### config.mk
export PLATFORM = asap7
export DESIGN_NAME = bus_resp
export DESIGN_NICKNAME = d
export VERILOG_FILES = /design/src/rtl/bus_resp.sv
export SDC_FILE = /design/constraint.sdc
export NUM_CORES = 1
export LEC_CHECK = 0
export ABC_AREA = 1
export BUFFER_PORTS_ARGS = -buffer_cell BUFx2_ASAP7_75t_R
export CORE_MARGIN = 0.75
export CORE_UTILIZATION = 55
export CORNER = TC
export CTS_BUF_LIST = BUFx4_ASAP7_75t_R
export CTS_CLUSTER_DIAMETER = 10
export CTS_CLUSTER_SIZE = 24
export DETAILED_ROUTE_END_ITERATION = 7
export GPL_TIMING_DRIVEN = 1
export HOLD_SLACK_MARGIN = 10.0
export PLACE_DENSITY = 0.92
export SETUP_SLACK_MARGIN = 5.0
export SLEW_MARGIN = 5
export SYNTH_ARGS = -nofsm -noshare
export SYNTH_HDL_FRONTEND = slang
export SYNTH_SLANG_ARGS = --single-unit
### constraint.sdc
# times in ps, capacitances in fF
create_clock -name clk -period 790 [get_ports clk]
set_input_delay 79 -clock clk [delete_from_list [all_inputs] [get_ports clk]]
set_output_delay 79 -clock clk [all_outputs]
set_load 2 [all_outputs]
### src/rtl/bus_resp.sv
// rtl/bus_resp.sv - CPU-side bus responder: address fold/decode, wait states, fabric handshake
module bus_resp #(
    parameter logic [7:0]  RAM_TOP    = 8'h08,
    parameter logic [15:0] IO_PAGE    = 16'h00C0,
    parameter logic [7:0]  ROM_BANK   = 8'hFF,
    parameter int          RAM_WS     = 0,
    parameter int          ROM_WS     = 1,
    parameter int          IO_TIMEOUT = 16
) (
    input  logic        clk,
    input  logic        RST,
    input  logic        VALID,
    input  logic [23:0] AB,
    input  logic [7:0]  DO,
    input  logic        WE,
    input  logic        ABWDTH,
    output logic [7:0]  DI,
    output logic        RDY,
    output logic        ERR,
    output logic [2:0]  mem_sel,
    output logic        mem_req,
    output logic        mem_we,
    output logic [23:0] mem_addr,
    output logic [7:0]  mem_wdata,
    input  logic [7:0]  mem_rdata,
    input  logic        mem_ack
);

    localparam logic [3:0]  RAM_WS_C = 4'(RAM_WS);
    localparam logic [3:0]  ROM_WS_C = 4'(ROM_WS);
    localparam logic [15:0] TO_LAST  = 16'(IO_TIMEOUT - 1);

    localparam logic [2:0] SEL_RAM = 3'b001;
    localparam logic [2:0] SEL_ROM = 3'b010;
    localparam logic [2:0] SEL_IO  = 3'b100;

    typedef enum logic [2:0] {
        S_IDLE,
        S_WAIT,
        S_ACCESS,
        S_DONE,
        S_ERRD
    } state_t;

    state_t      state;
    state_t      state_nxt;

    logic [23:0] eff_addr;
    logic [2:0]  region;
    logic [3:0]  region_ws;
    logic        we_q;
    logic [3:0]  wait_cnt;
    logic [15:0] to_cnt;
    logic        is_io;
    logic        is_rom;
    logic        is_ram;

    // 16-bit mode folds the top 4K page into the ROM bank so reset vectors resolve.
    always_comb begin
        eff_addr = AB;
        if (!ABWDTH) begin
            if (AB[15:12] == 4'hF) begin
                eff_addr = {ROM_BANK, AB[15:0]};
            end else begin
                eff_addr = {8'h00, AB[15:0]};
            end
        end
    end

    always_comb begin
        region = 3'b000;
        if (eff_addr[23:8] == IO_PAGE) begin
            region = SEL_IO;
        end else if (eff_addr[23:16] == ROM_BANK) begin
            region = SEL_ROM;
        end else if (eff_addr[23:16] < RAM_TOP) begin
            region = SEL_RAM;
        end
    end

    always_comb begin
        case (region)
            SEL_RAM: region_ws = RAM_WS_C;
            SEL_ROM: region_ws = ROM_WS_C;
            default: region_ws = 4'd0;
        endcase
    end

    assign is_io  = mem_sel[2];
    assign is_rom = mem_sel[1];
    assign is_ram = mem_sel[0];

    always_ff @(posedge clk or negedge RST) begin
        if (!RST) begin
            state <= S_IDLE;
        end else begin
            state <= state_nxt;
        end
    end

    always_comb begin
        state_nxt = state;
        mem_req   = 1'b0;
        mem_we    = 1'b0;
        RDY       = 1'b0;
        ERR       = 1'b0;
        case (state)
            S_IDLE: begin
                if (VALID) begin
                    if (region == 3'b000) begin
                        state_nxt = S_ERRD;
                    end else if (region_ws != 4'd0) begin
                        state_nxt = S_WAIT;
                    end else begin
                        state_nxt = S_ACCESS;
                    end
                end
            end
            S_WAIT: begin
                if (wait_cnt <= 4'd1) begin
                    state_nxt = S_ACCESS;
                end
            end
            S_ACCESS: begin
                if (is_io) begin
                    mem_req = 1'b1;
                    mem_we  = we_q;
                    if (mem_ack) begin
                        state_nxt = S_DONE;
                    end else if (to_cnt == TO_LAST) begin
                        state_nxt = S_ERRD;
                    end
                end else begin
                    // ROM writes never reach the fabric.
                    mem_req   = !(is_rom && we_q);
                    mem_we    = is_ram && we_q;
                    state_nxt = S_DONE;
                end
            end
            S_DONE: begin
                RDY       = 1'b1;
                state_nxt = S_IDLE;
            end
            S_ERRD: begin
                RDY       = 1'b1;
                ERR       = 1'b1;
                state_nxt = S_IDLE;
            end
            default: state_nxt = S_IDLE;
        endcase
    end

    always_ff @(posedge clk or negedge RST) begin
        if (!RST) begin
            DI        <= 8'h00;
            mem_sel   <= 3'b000;
            mem_addr  <= 24'h000000;
            mem_wdata <= 8'h00;
            we_q      <= 1'b0;
            wait_cnt  <= 4'd0;
            to_cnt    <= 16'd0;
        end else begin
            case (state)
                S_IDLE: begin
                    if (VALID) begin
                        mem_addr  <= eff_addr;
                        mem_wdata <= DO;
                        we_q      <= WE;
                        mem_sel   <= region;
                        wait_cnt  <= region_ws;
                        to_cnt    <= 16'd0;
                        if (region == 3'b000) begin
                            DI <= 8'hFF;
                        end
                    end
                end
                S_WAIT: begin
                    wait_cnt <= wait_cnt - 4'd1;
                end
                S_ACCESS: begin
                    if (is_io) begin
                        to_cnt <= to_cnt + 16'd1;
                        if (mem_ack) begin
                            if (!we_q) begin
                                DI <= mem_rdata;
                            end
                            mem_sel <= 3'b000;
                        end else if (to_cnt == TO_LAST) begin
                            DI      <= 8'hFF;
                            mem_sel <= 3'b000;
                        end
                    end else begin
                        if (!we_q) begin
                            DI <= mem_rdata;
                        end
                        mem_sel <= 3'b000;
                    end
                end
                default: begin
                end
            endcase
        end
    end

endmodule

# Word-level counts from Yosys, hierarchy flattened
# Cells that the tools add are included.
[word_totals]
in_bits = 46
regBits = 67
output_inout_bits = 47
elab_cells = 80
[classes]
eq_ne = 14
addsub = 2
magnitude_cmp = 2
mux = 37
reduce_logical = 16
[ops]
columns = ["op", "n"]
rows = [
  ["24-bit two-way mux", 2],
  ["8-bit two-way mux", 6],
  ["3-bit two-way mux", 11],
  ["16-bit two-way mux", 2],
  ["16-bit one-hot mux with 2 select lines", 1],
  ["16-bit by 1-bit adder with 16-bit output (second input constant)", 1],
  ["16-bit by 4-bit equality test with 1-bit output (second input constant)", 1],
  ["16-bit by 8-bit equality test with 1-bit output (second input constant)", 1],
  ["8-bit one-hot mux with 2 select lines", 1],
  ["3-bit by 2-bit equality test with 1-bit output (second input constant)", 3],
  ["3-bit one-hot mux with 3 select lines", 1],
  ["3-bit AND reduction", 3],
  ["8-bit equality test (second input constant)", 1],
  ["8-bit by 4-bit < comparator with 1-bit output (second input constant)", 1],
  ["1-bit two-way mux", 8],
  ["2-bit != test (second input constant)", 4],
  ["4-bit one-hot mux with 2 select lines", 1],
  ["3-bit logical NOT", 2],
  ["3-bit one-hot mux with 2 select lines", 1],
  ["2-bit AND reduction", 3],
  ["4-bit equality test (second input constant)", 1],
  ["4-bit by 1-bit less-or-equal comparator with 1-bit output (second input constant)", 1],
  ["2-bit two-way mux", 2],
  ["4-bit two-way mux", 1],
  ["10 further kinds", 12],
]

# Longest topological paths before layout
# Gate-level depths: netlist of run 1.
[logic_depth]
ltp_word = 14
ltp_mapped = 9
ltp_nobuf = 9

# Worst setup path before layout of run 1
# OpenSTA, ideal clock, no wires.
[synth_path]
path_kind = "register to register"
from = "register state[0]"
to = "register DI[0]"
stages_incl_launch_ff = 8
slack_ps = 504.5
n_path_buf = 0
t_arrival_ps = 256.9
required_time_ps = 761.4
path_cell_list = "DFFASRHQNx1 NAND2x2 NOR2x2 NAND2x2 NOR2x1 AOI21x1 OAI21x1 AOI21x1"
[synth_between]
elab_chain_len = 3
elab_cells_between_ends = 8
[synth_lines]
columns = ["element", "line", "rtl"]
rows = [
  ["start: declaration", "45", "state_t state;"],
  ["start signal: assignment", "97", "state <= state_nxt;"],
  ["3-bit by 2-bit equality test with 1-bit output or 3-bit logical NOT (tied branches)", "163", "case (state)"],
  ["4-bit != test (no source line) (tied with other cells)", "--", ""],
  ["4-bit AND reduction (no source line)", "--", ""],
  ["end signal: assignment", "185", "DI <= mem_rdata;"],
  ["end signal: assignment", "194", "DI <= mem_rdata;"],
  ["end: declaration", "17", "output logic [7:0] DI,"],
]
# Parallel ways exist; a longest one is shown, timed or not.
# A chain may end at the register's enable or synchronous reset.

# Worst setup path in the final report of run 1
[layout_path]
from = "register state[0]"
to = "register wait_cnt[0]"
[layout_between]
elab_chain_len = 3
elab_cells_between_ends = 6
[layout_lines]
columns = ["element", "line", "rtl"]
rows = [
  ["3-bit by 1-bit equality test with 1-bit output or 3-bit logical NOT (tied branches)", "163", ""],
  ["2-bit nonzero test (no source line) or 2-bit != test (tied branches)", "--", ""],
  ["2-bit AND reduction (no source line)", "--", ""],
  ["end signal: assignment", "170", "wait_cnt <= region_ws;"],
  ["end signal: assignment", "178", "wait_cnt <= wait_cnt - 4'd1;"],
  ["end: declaration", "52", "logic [3:0] wait_cnt;"],
]
# Parallel ways exist; a longest one is shown, timed or not.

==> results.json, run 1 <==
{
  "synth_warnings": 1,
  "synth_common_cells": "INVx1 (74), DFFASRHQNx1 (67), AO21x1 (47)",
  "drt-m2-wl_um": 341,
  "post_cts.repair.setup_buffers": 0,
  "p_per_area_mw_per_mm2": 6340,
  "rsz0062_at_grt": "no",
  "cts_tree": "done",
  "grt_overflow": 0,
  "async_reset_ff_share_pct": 100,
  "synth_largest_area_cell": "DFFASRHQNx1",
  "gp_congestion": 0.571,
  "final_max_slew_viol_count": 0,
  "period_share_pct": 64.8,
  "rr_endpoint": "wait_cnt[0]",
  "seqPwrFrac_pct": 37.4,
  "io_pins": 93,
  "cts_max_path_buffers": 2,
  "post-place-ws_ps": 290,
  "htreeDepth": 3,
  "route.m4.wl_um": 128,
  "placed_area_um2": 65.6,
  "cp_max_fo": 53,
  "r2r_setup_slack_ps": 278,
  "clk_latency_ps": 63,
  "die_x_um": 11.5,
  "root_buffer": "BUFx4",
  "combinationalPowerShare_pct": 47.9,
  "grt_usage_pct": 9.77,
  "crit_type": "flop to flop",
  "fin_tns_setup_ps": 0,
  "p_sw_share_pct": 42.3,
  "cap_violations": 0,
  "ys_types": 30,
  "path_clk_slew_ps": 24,
  "finalHoldViolations": 0,
  "synth_ff_type": "DFFASRHQNx1",
  "end_kind": "flop",
  "intPower_uw": 245,
  "clkPwrFrac_pct": 14.7,
  "wl_per_cell_um": 1.62,
  "min_path_type": "primary input to flop",
  "fin_nets": 606,
  "worstHoldStart": "DO[5]",
  "synth_top_cell_area_share_pct": 46.2,
  "syn_avg_cell_area_um2": 0.136,
  "crit_path_cell_trace": "NAND2x2 > NOR2x2 > NAND2x2 > INVx1 > OR3x1 > AND2x2 > OAI21x1",
  "vias": 4038,
  "multiInputGateArea_um2": 24.9,
  "cp.required_ps": 832,
  "dp_hpwl_um": 794,
  "port_buffers": 92,
  "grt_pass1_wl_mm": 1.72,
  "synth_area_um2": 55.0,
  "grt_max_degree": 68,
  "fin_area_um2": 67.1,
  "power_uw": 425,
  "ant_nets": 0,
  "status": "complete, no violations",
  "fill_cells": 511,
  "yosysMostFrequentCell": "INVx1",
  "crit_top_cell": "NAND2x2",
  "period_minus_slack_ps": 512,
  "ys_seq_area_share_pct": 46.2,
  "vdd_drop_max_mv": 2.52,
  "worstMarginPinSlew_ps": 226,
  "leakage_uw": 0.0450,
  "finalClockSkew_ps": 4.74,
  "cts-buffers-inserted": 9,
  "setup_viol": 0,
  "layout-drive-gt1-share_pct": 29.0,
  "initial_core_util_pct": 56.6,
  "max_freq_ghz": 1.95,
  "worstReg2RegStart": "state[0]",
  "rows": 36,
  "slew_headroom_pct": 29.4,
  "switching_power_uw": 180,
  "ys_ff_latch": 67,
  "core_area_um2": 97.1,
  "synth_area_leaders": "DFFASRHQNx1 (46%), AO21x1 (7.5%), NAND2x1 (6.2%), INVx1 (5.9%), AND3x1 (5.7%)",
  "syn_to_final_growth_pct": 21.9,
  "hold_end": "mem_wdata[5]",
  "detail_route.vias_per_cell": 6.34,
  "layout_setup_ws_ps": 278,
  "seqCellArea_um2": 25.4,
  "routed-wl-m3_um": 525,
  "start_kind": "flop",
  "arrival_ps": 554,
  "dr.pass1.iters": 3,
  "cts.sinks": 67,
  "hold_path_depth": 3,
  "placedCellCount": 621,
  "synthCells": 405,
  "stdcell_count": 637,
  "ctsHoldBuffers": 0,
  "ff2ff_path_depth": 7,
  "post-route-drc-count": 0,
  "cts_resized": 0,
  "grt_pass1_vias": 3869,
  "drt_iter0_drc": 114,
  "crit_slowest_cell": "NAND2x2",
  "slowest_delay_ps": 113,
  "n_antenna_cell": 0,
  "die-area_um2": 132,
  "wirelength_mm": 1.03,
  "die_y_um": 11.5
}
==> flip-flops by register name (all words and copies together), names as in the netlist <==
signal,flops
mem_sel,3
DI,8
to_cnt,16
state,3
mem_wdata,8
mem_addr,24
wait_cnt,4
we_q,1
==> power groups by stage <==
| stage | sequential [µW] | clock (µW) | combinational (µW) |
|---|---|---|---|
| after floorplan | 155 | 0 | 160 |
| after global placement | 161 | 0 | 200 |
| after detailed placement | 162 | 0 | 204 |
| after CTS | 159 | 62.4 | 205 |
| after global routing | 161 | 65.6 | 214 |
| final | 159 | 62.5 | 204 |
==> worst max-delay path, delay by kind of cell (launching register included) <==
kind	cells	cell delay [ps]
AND/OR/NAND/NOR	5	271
buffers and inverters	1	112
AO/OA/AOI/OAI	1	8
flip-flops	1	79
==> final cells by class <==
class / instances / share of cell area, %
clock buffers: 9 / 1.37
clock inverters: 7 / 0.805
inverters: 77 / 5.11
multi-input cells: 245 / 37.2
flip-flops and latches: 67 / 37.9
well taps: 72 / 3.13
tie cells: 67 / 4.37
repair buffers: 93 / 10.1
==> per-layer routing <==
| metal | share of wire [%] | vias up | track usage [%] |
|---|---|---|---|
| M6 | 0 | 0 | 0 |
| M5 | 3.7 | 0 | 3.32 |
| M7 | 0 | - | 0 |
| M1 | - | 1536 | - |
| M4 | 12 | 48 | 3.08 |
| M2 | 33 | 2154 | 22.1 |
| M3 | 51 | 300 | 19.7 |
==> layout by cell type (no fill, tap or decap), types with 2 or more instances in the layout <==
master       instances
AOI211x1             4
NOR2x2               4
BUFx4                9
AOI22x1              4
AND3x1              36
DFFASRHQNx1         67
BUFx2               92
OR2x2                2
AOI21x1             14
NOR3x1               3
OAI22x1              2
AO21x1              47
OAI21x1             12
TIEHIx1             67
OR3x1                3
NOR2x1              27
NAND2x1             39
AND2x4               2
NAND2x2              4
NOR3x2               3
INVx2                6
AND2x2              19
OA21x2               7
INVx1               74
OA211x2             10
==> metrics by stage <==
stage	utilization [%]	hold WS (ps)
6_report	69.1	45.7
2_1_floorplan	-	54.3
3_5_place_dp	67.6	57.1
5_1_grt	69.1	43.7
3_3_place_gp	67.6	56.6
4_1_cts	69.1	45.7
==> worst max path at each step <==
stage,from,end,cells after the start
2_1_floorplan,state[0],DI[0],7
3_3_place_gp,state[0],wait_cnt[0],7
3_5_place_dp,state[1],wait_cnt[0],7
4_1_cts,state[1],wait_cnt[0],7
5_1_grt,state[0],wait_cnt[0],7
6_report,state[0],wait_cnt[0],7
==> cells by family after synthesis <==
group / count (synthesis) / share of synthesized area [%]
AND/OR/NAND/NOR: 144 / 25.9
AO/OA/AOI/OAI: 101 / 19.5
buffers and inverters: 92 / 8.38
flip-flops: 67 / 46.2
other: 1 / 0.0795
Note: power is estimated with default switching activity, not from simulation.
==> run 2, diff against run 1 <==
--- a/config.mk
+++ b/config.mk
@@ -8,7 +8,7 @@
 export ABC_AREA = 1
 export BUFFER_PORTS_ARGS = -buffer_cell BUFx2_ASAP7_75t_R
 export CORE_MARGIN = 0.75
-export CORE_UTILIZATION = 55
+export CORE_UTILIZATION = 51
 export CORNER = TC
 export CTS_BUF_LIST = BUFx4_ASAP7_75t_R
 export CTS_CLUSTER_DIAMETER = 10
@@ -16,7 +16,7 @@
 export DETAILED_ROUTE_END_ITERATION = 7
 export GPL_TIMING_DRIVEN = 1
 export HOLD_SLACK_MARGIN = 10.0
-export PLACE_DENSITY = 0.92
+export PLACE_DENSITY = 0.9
 export SETUP_SLACK_MARGIN = 5.0
 export SLEW_MARGIN = 5
 export SYNTH_ARGS = -nofsm -noshare
==> constraint.sdc (replaced) <==
# times in ps, capacitances in fF
create_clock -name clk -period 450 [get_ports clk]
set_input_delay 45 -clock clk [delete_from_list [all_inputs] [get_ports clk]]
set_output_delay 45 -clock clk [all_outputs]
set_load 2 [all_outputs]
==> results.json, run 2 (synthesis results as in run 1) <==
{
  "finalHoldViolations": 0,
  "dr.pass1.iters": 3,
  "arrival_ps": 396,
  "grt_pass1_vias": 3893,
  "post-route-drc-count": 0,
  "vias": 4082,
  "grt_overflow": 0,
  "rows": 38,
  "largest-register": "mem_addr",
  "path_clk_slew_ps": 22,
  "crit_type": "flop to flop",
  "clkPwrFrac_pct": 13.9,
  "cp_max_fo": 20,
  "reg.largest.list": "mem_addr x24, to_cnt x16",
  "layout_setup_ws_ps": 97.4,
  "wirelength_mm": 1.07,
  "syn_to_final_growth_pct": 22.8,
  "initial_core_util_pct": 51.7,
  "finalClockSkew_ps": 4.66,
  "start_kind": "flop",
  "crit_slowest_cell": "DFFASRHQNx1",
  "worst-path-stages": 7,
  "ff2ff_path_depth": 7,
  "cp.required_ps": 494,
  "slowest_delay_ps": 80,
  "io_pins": 93,
  "rsz0062_at_grt": "no",
  "die_x_um": 11.9,
  "grt_max_degree": 50,
  "end_kind": "flop",
  "hold_path_depth": 3,
  "final_max_slew_viol_count": 0,
  "cap_violations": 0,
  "wl_per_cell_um": 1.66,
  "seqPwrFrac_pct": 37.5,
  "port_buffers": 92,
  "fin_hold_ws_ps": 12.6,
  "min_path_type": "primary input to flop",
  "crit_path_cell_trace": "NAND2x2 > NOR2x2 > NAND2x2 > INVx1 > OR3x1 > AND2x2 > OAI21x1",
  "seqCellArea_um2": 25.4,
  "gp_congestion": 0.557,
  "slew_headroom_pct": 30.8,
  "layout-drive-gt1-share_pct": 29.8,
  "clk_latency_ps": 63,
  "crit_family": "simple AND/OR/NAND/NOR gates",
  "leakage_uw": 0.0454,
  "root_buffer": "BUFx4",
  "core_area_um2": 106,
  "period_minus_slack_ps": 353,
  "stdcell_count": 647,
  "largest_reg_flops": 24,
  "dp_hpwl_um": 811,
  "final_common_cell": "BUFx2",
  "p_per_area_mw_per_mm2": 11000,
  "period_share_pct": 78.3,
  "grt_usage_pct": 9.63,
  "placedCellCount": 627,
  "ant_nets": 0,
  "detail_route.vias_per_cell": 6.31,
  "crit_top_cell": "NAND2x2",
  "post-place-ws_ps": 94.5,
  "fill_cells": 541,
  "switching_power_uw": 314,
  "crit_buf_inv": 1,
  "intPower_uw": 432,
  "vdd_drop_max_mv": 5.08,
  "setup_viol": 0,
  "max_freq_ghz": 2.84,
  "cts.sinks": 67,
  "worstMarginPinSlew_ps": 222,
  "die-area_um2": 141,
  "cts_max_path_buffers": 2,
  "mostFrequentLayoutCells": "BUFx2 (96), INVx1 (74), DFFASRHQNx1 (67), TIEHIx1 (67), AO21x1 (47)",
  "p_sw_share_pct": 42.1,
  "die_y_um": 11.9,
  "multiInputGateArea_um2": 24.9,
  "fin_tns_setup_ps": 0,
  "n_antenna_cell": 0,
  "cts_tree": "done",
  "fin_nets": 612,
  "cts_resized": 0,
  "htreeDepth": 3,
  "drt_iter0_drc": 101,
  "status": "complete, no violations",
  "combinationalPowerShare_pct": 48.6,
  "grt_pass1_wl_mm": 1.74,
  "cts-buffers-inserted": 9
}
-- run 2: cell types whose count changed in the layout (fill, tap and decap cells not counted) --
cell   previous run  this run
INVx2             6         7
BUFx3             1         3
INVx3             1         2
BUFx2            92        96
INVx5             1         0
INVx6             1         0
-- run 2: final timing paths --
path                                     end  slack [ps]          from
worst min register to register  mem_addr[22]          58  mem_addr[22]
worst max-delay path             wait_cnt[0]          97      state[0]
min in group asynchronous        mem_addr[2]          19           RST
max in group asynchronous          to_cnt[4]         317           RST
worst min-delay path             mem_addr[4]          13         AB[4]
worst max register to register   wait_cnt[0]          97      state[0]
-- run 2: metal layers --
metal	vias to the layer above	routed length (µm)	track usage (%)
M1	1547	-	-
M2	2216	366	21.1
M3	267	535	19.9
M4	50	119	2.60
M5	2	47	3.72
M6	0	3	0
M7	-	0	0
-- run 2: metrics by stage --
| step | power, µW | area, µm² | util (%) |
|---|---|---|---|
| after global routing | 774 | 67.5 | 63.5 |
| final | 745 | 67.5 | 63.5 |
| after global placement | 639 | 65.9 | 61.9 |
| after detailed placement | 645 | 65.9 | 61.9 |
| after floorplan | 554 | 57.9 | - |
| after CTS | 746 | 67.3 | 63.2 |
-- run 2: layout make-up --
cell class                 count  area share (%)
inverter                      77            5.07
sequential                    67            37.6
clock buffer                   9            1.36
clock inverter                 7           0.669
multi-input combinational    245            36.9
timing repair buffer          99            10.7
tie                           67            4.34
tap                           76            3.28
-- run 2: timing repair --
action,in CTS,in global routing
hold buffers,0,4
setup buffers,0,0
endpoints found under the hold margin,0,4
-- run 2: worst reg2reg max path, stage delays in order, from the launching register on --
cell and delay (ps):
DFFASRHQNx1 80, NAND2x2 33, NOR2x2 19, NAND2x2 44, INVx1 80, OR3x1 49, AND2x2 23, OAI21x1 8
-- run 2: power by group through the flow --
stage,clock [µW],combinational [µW],sequential (µW)
3_3_place_gp,0,357,282
5_1_grt,111,381,282
3_5_place_dp,0,361,284
4_1_cts,105,362,279
6_report,104,362,279
2_1_floorplan,0,281,273
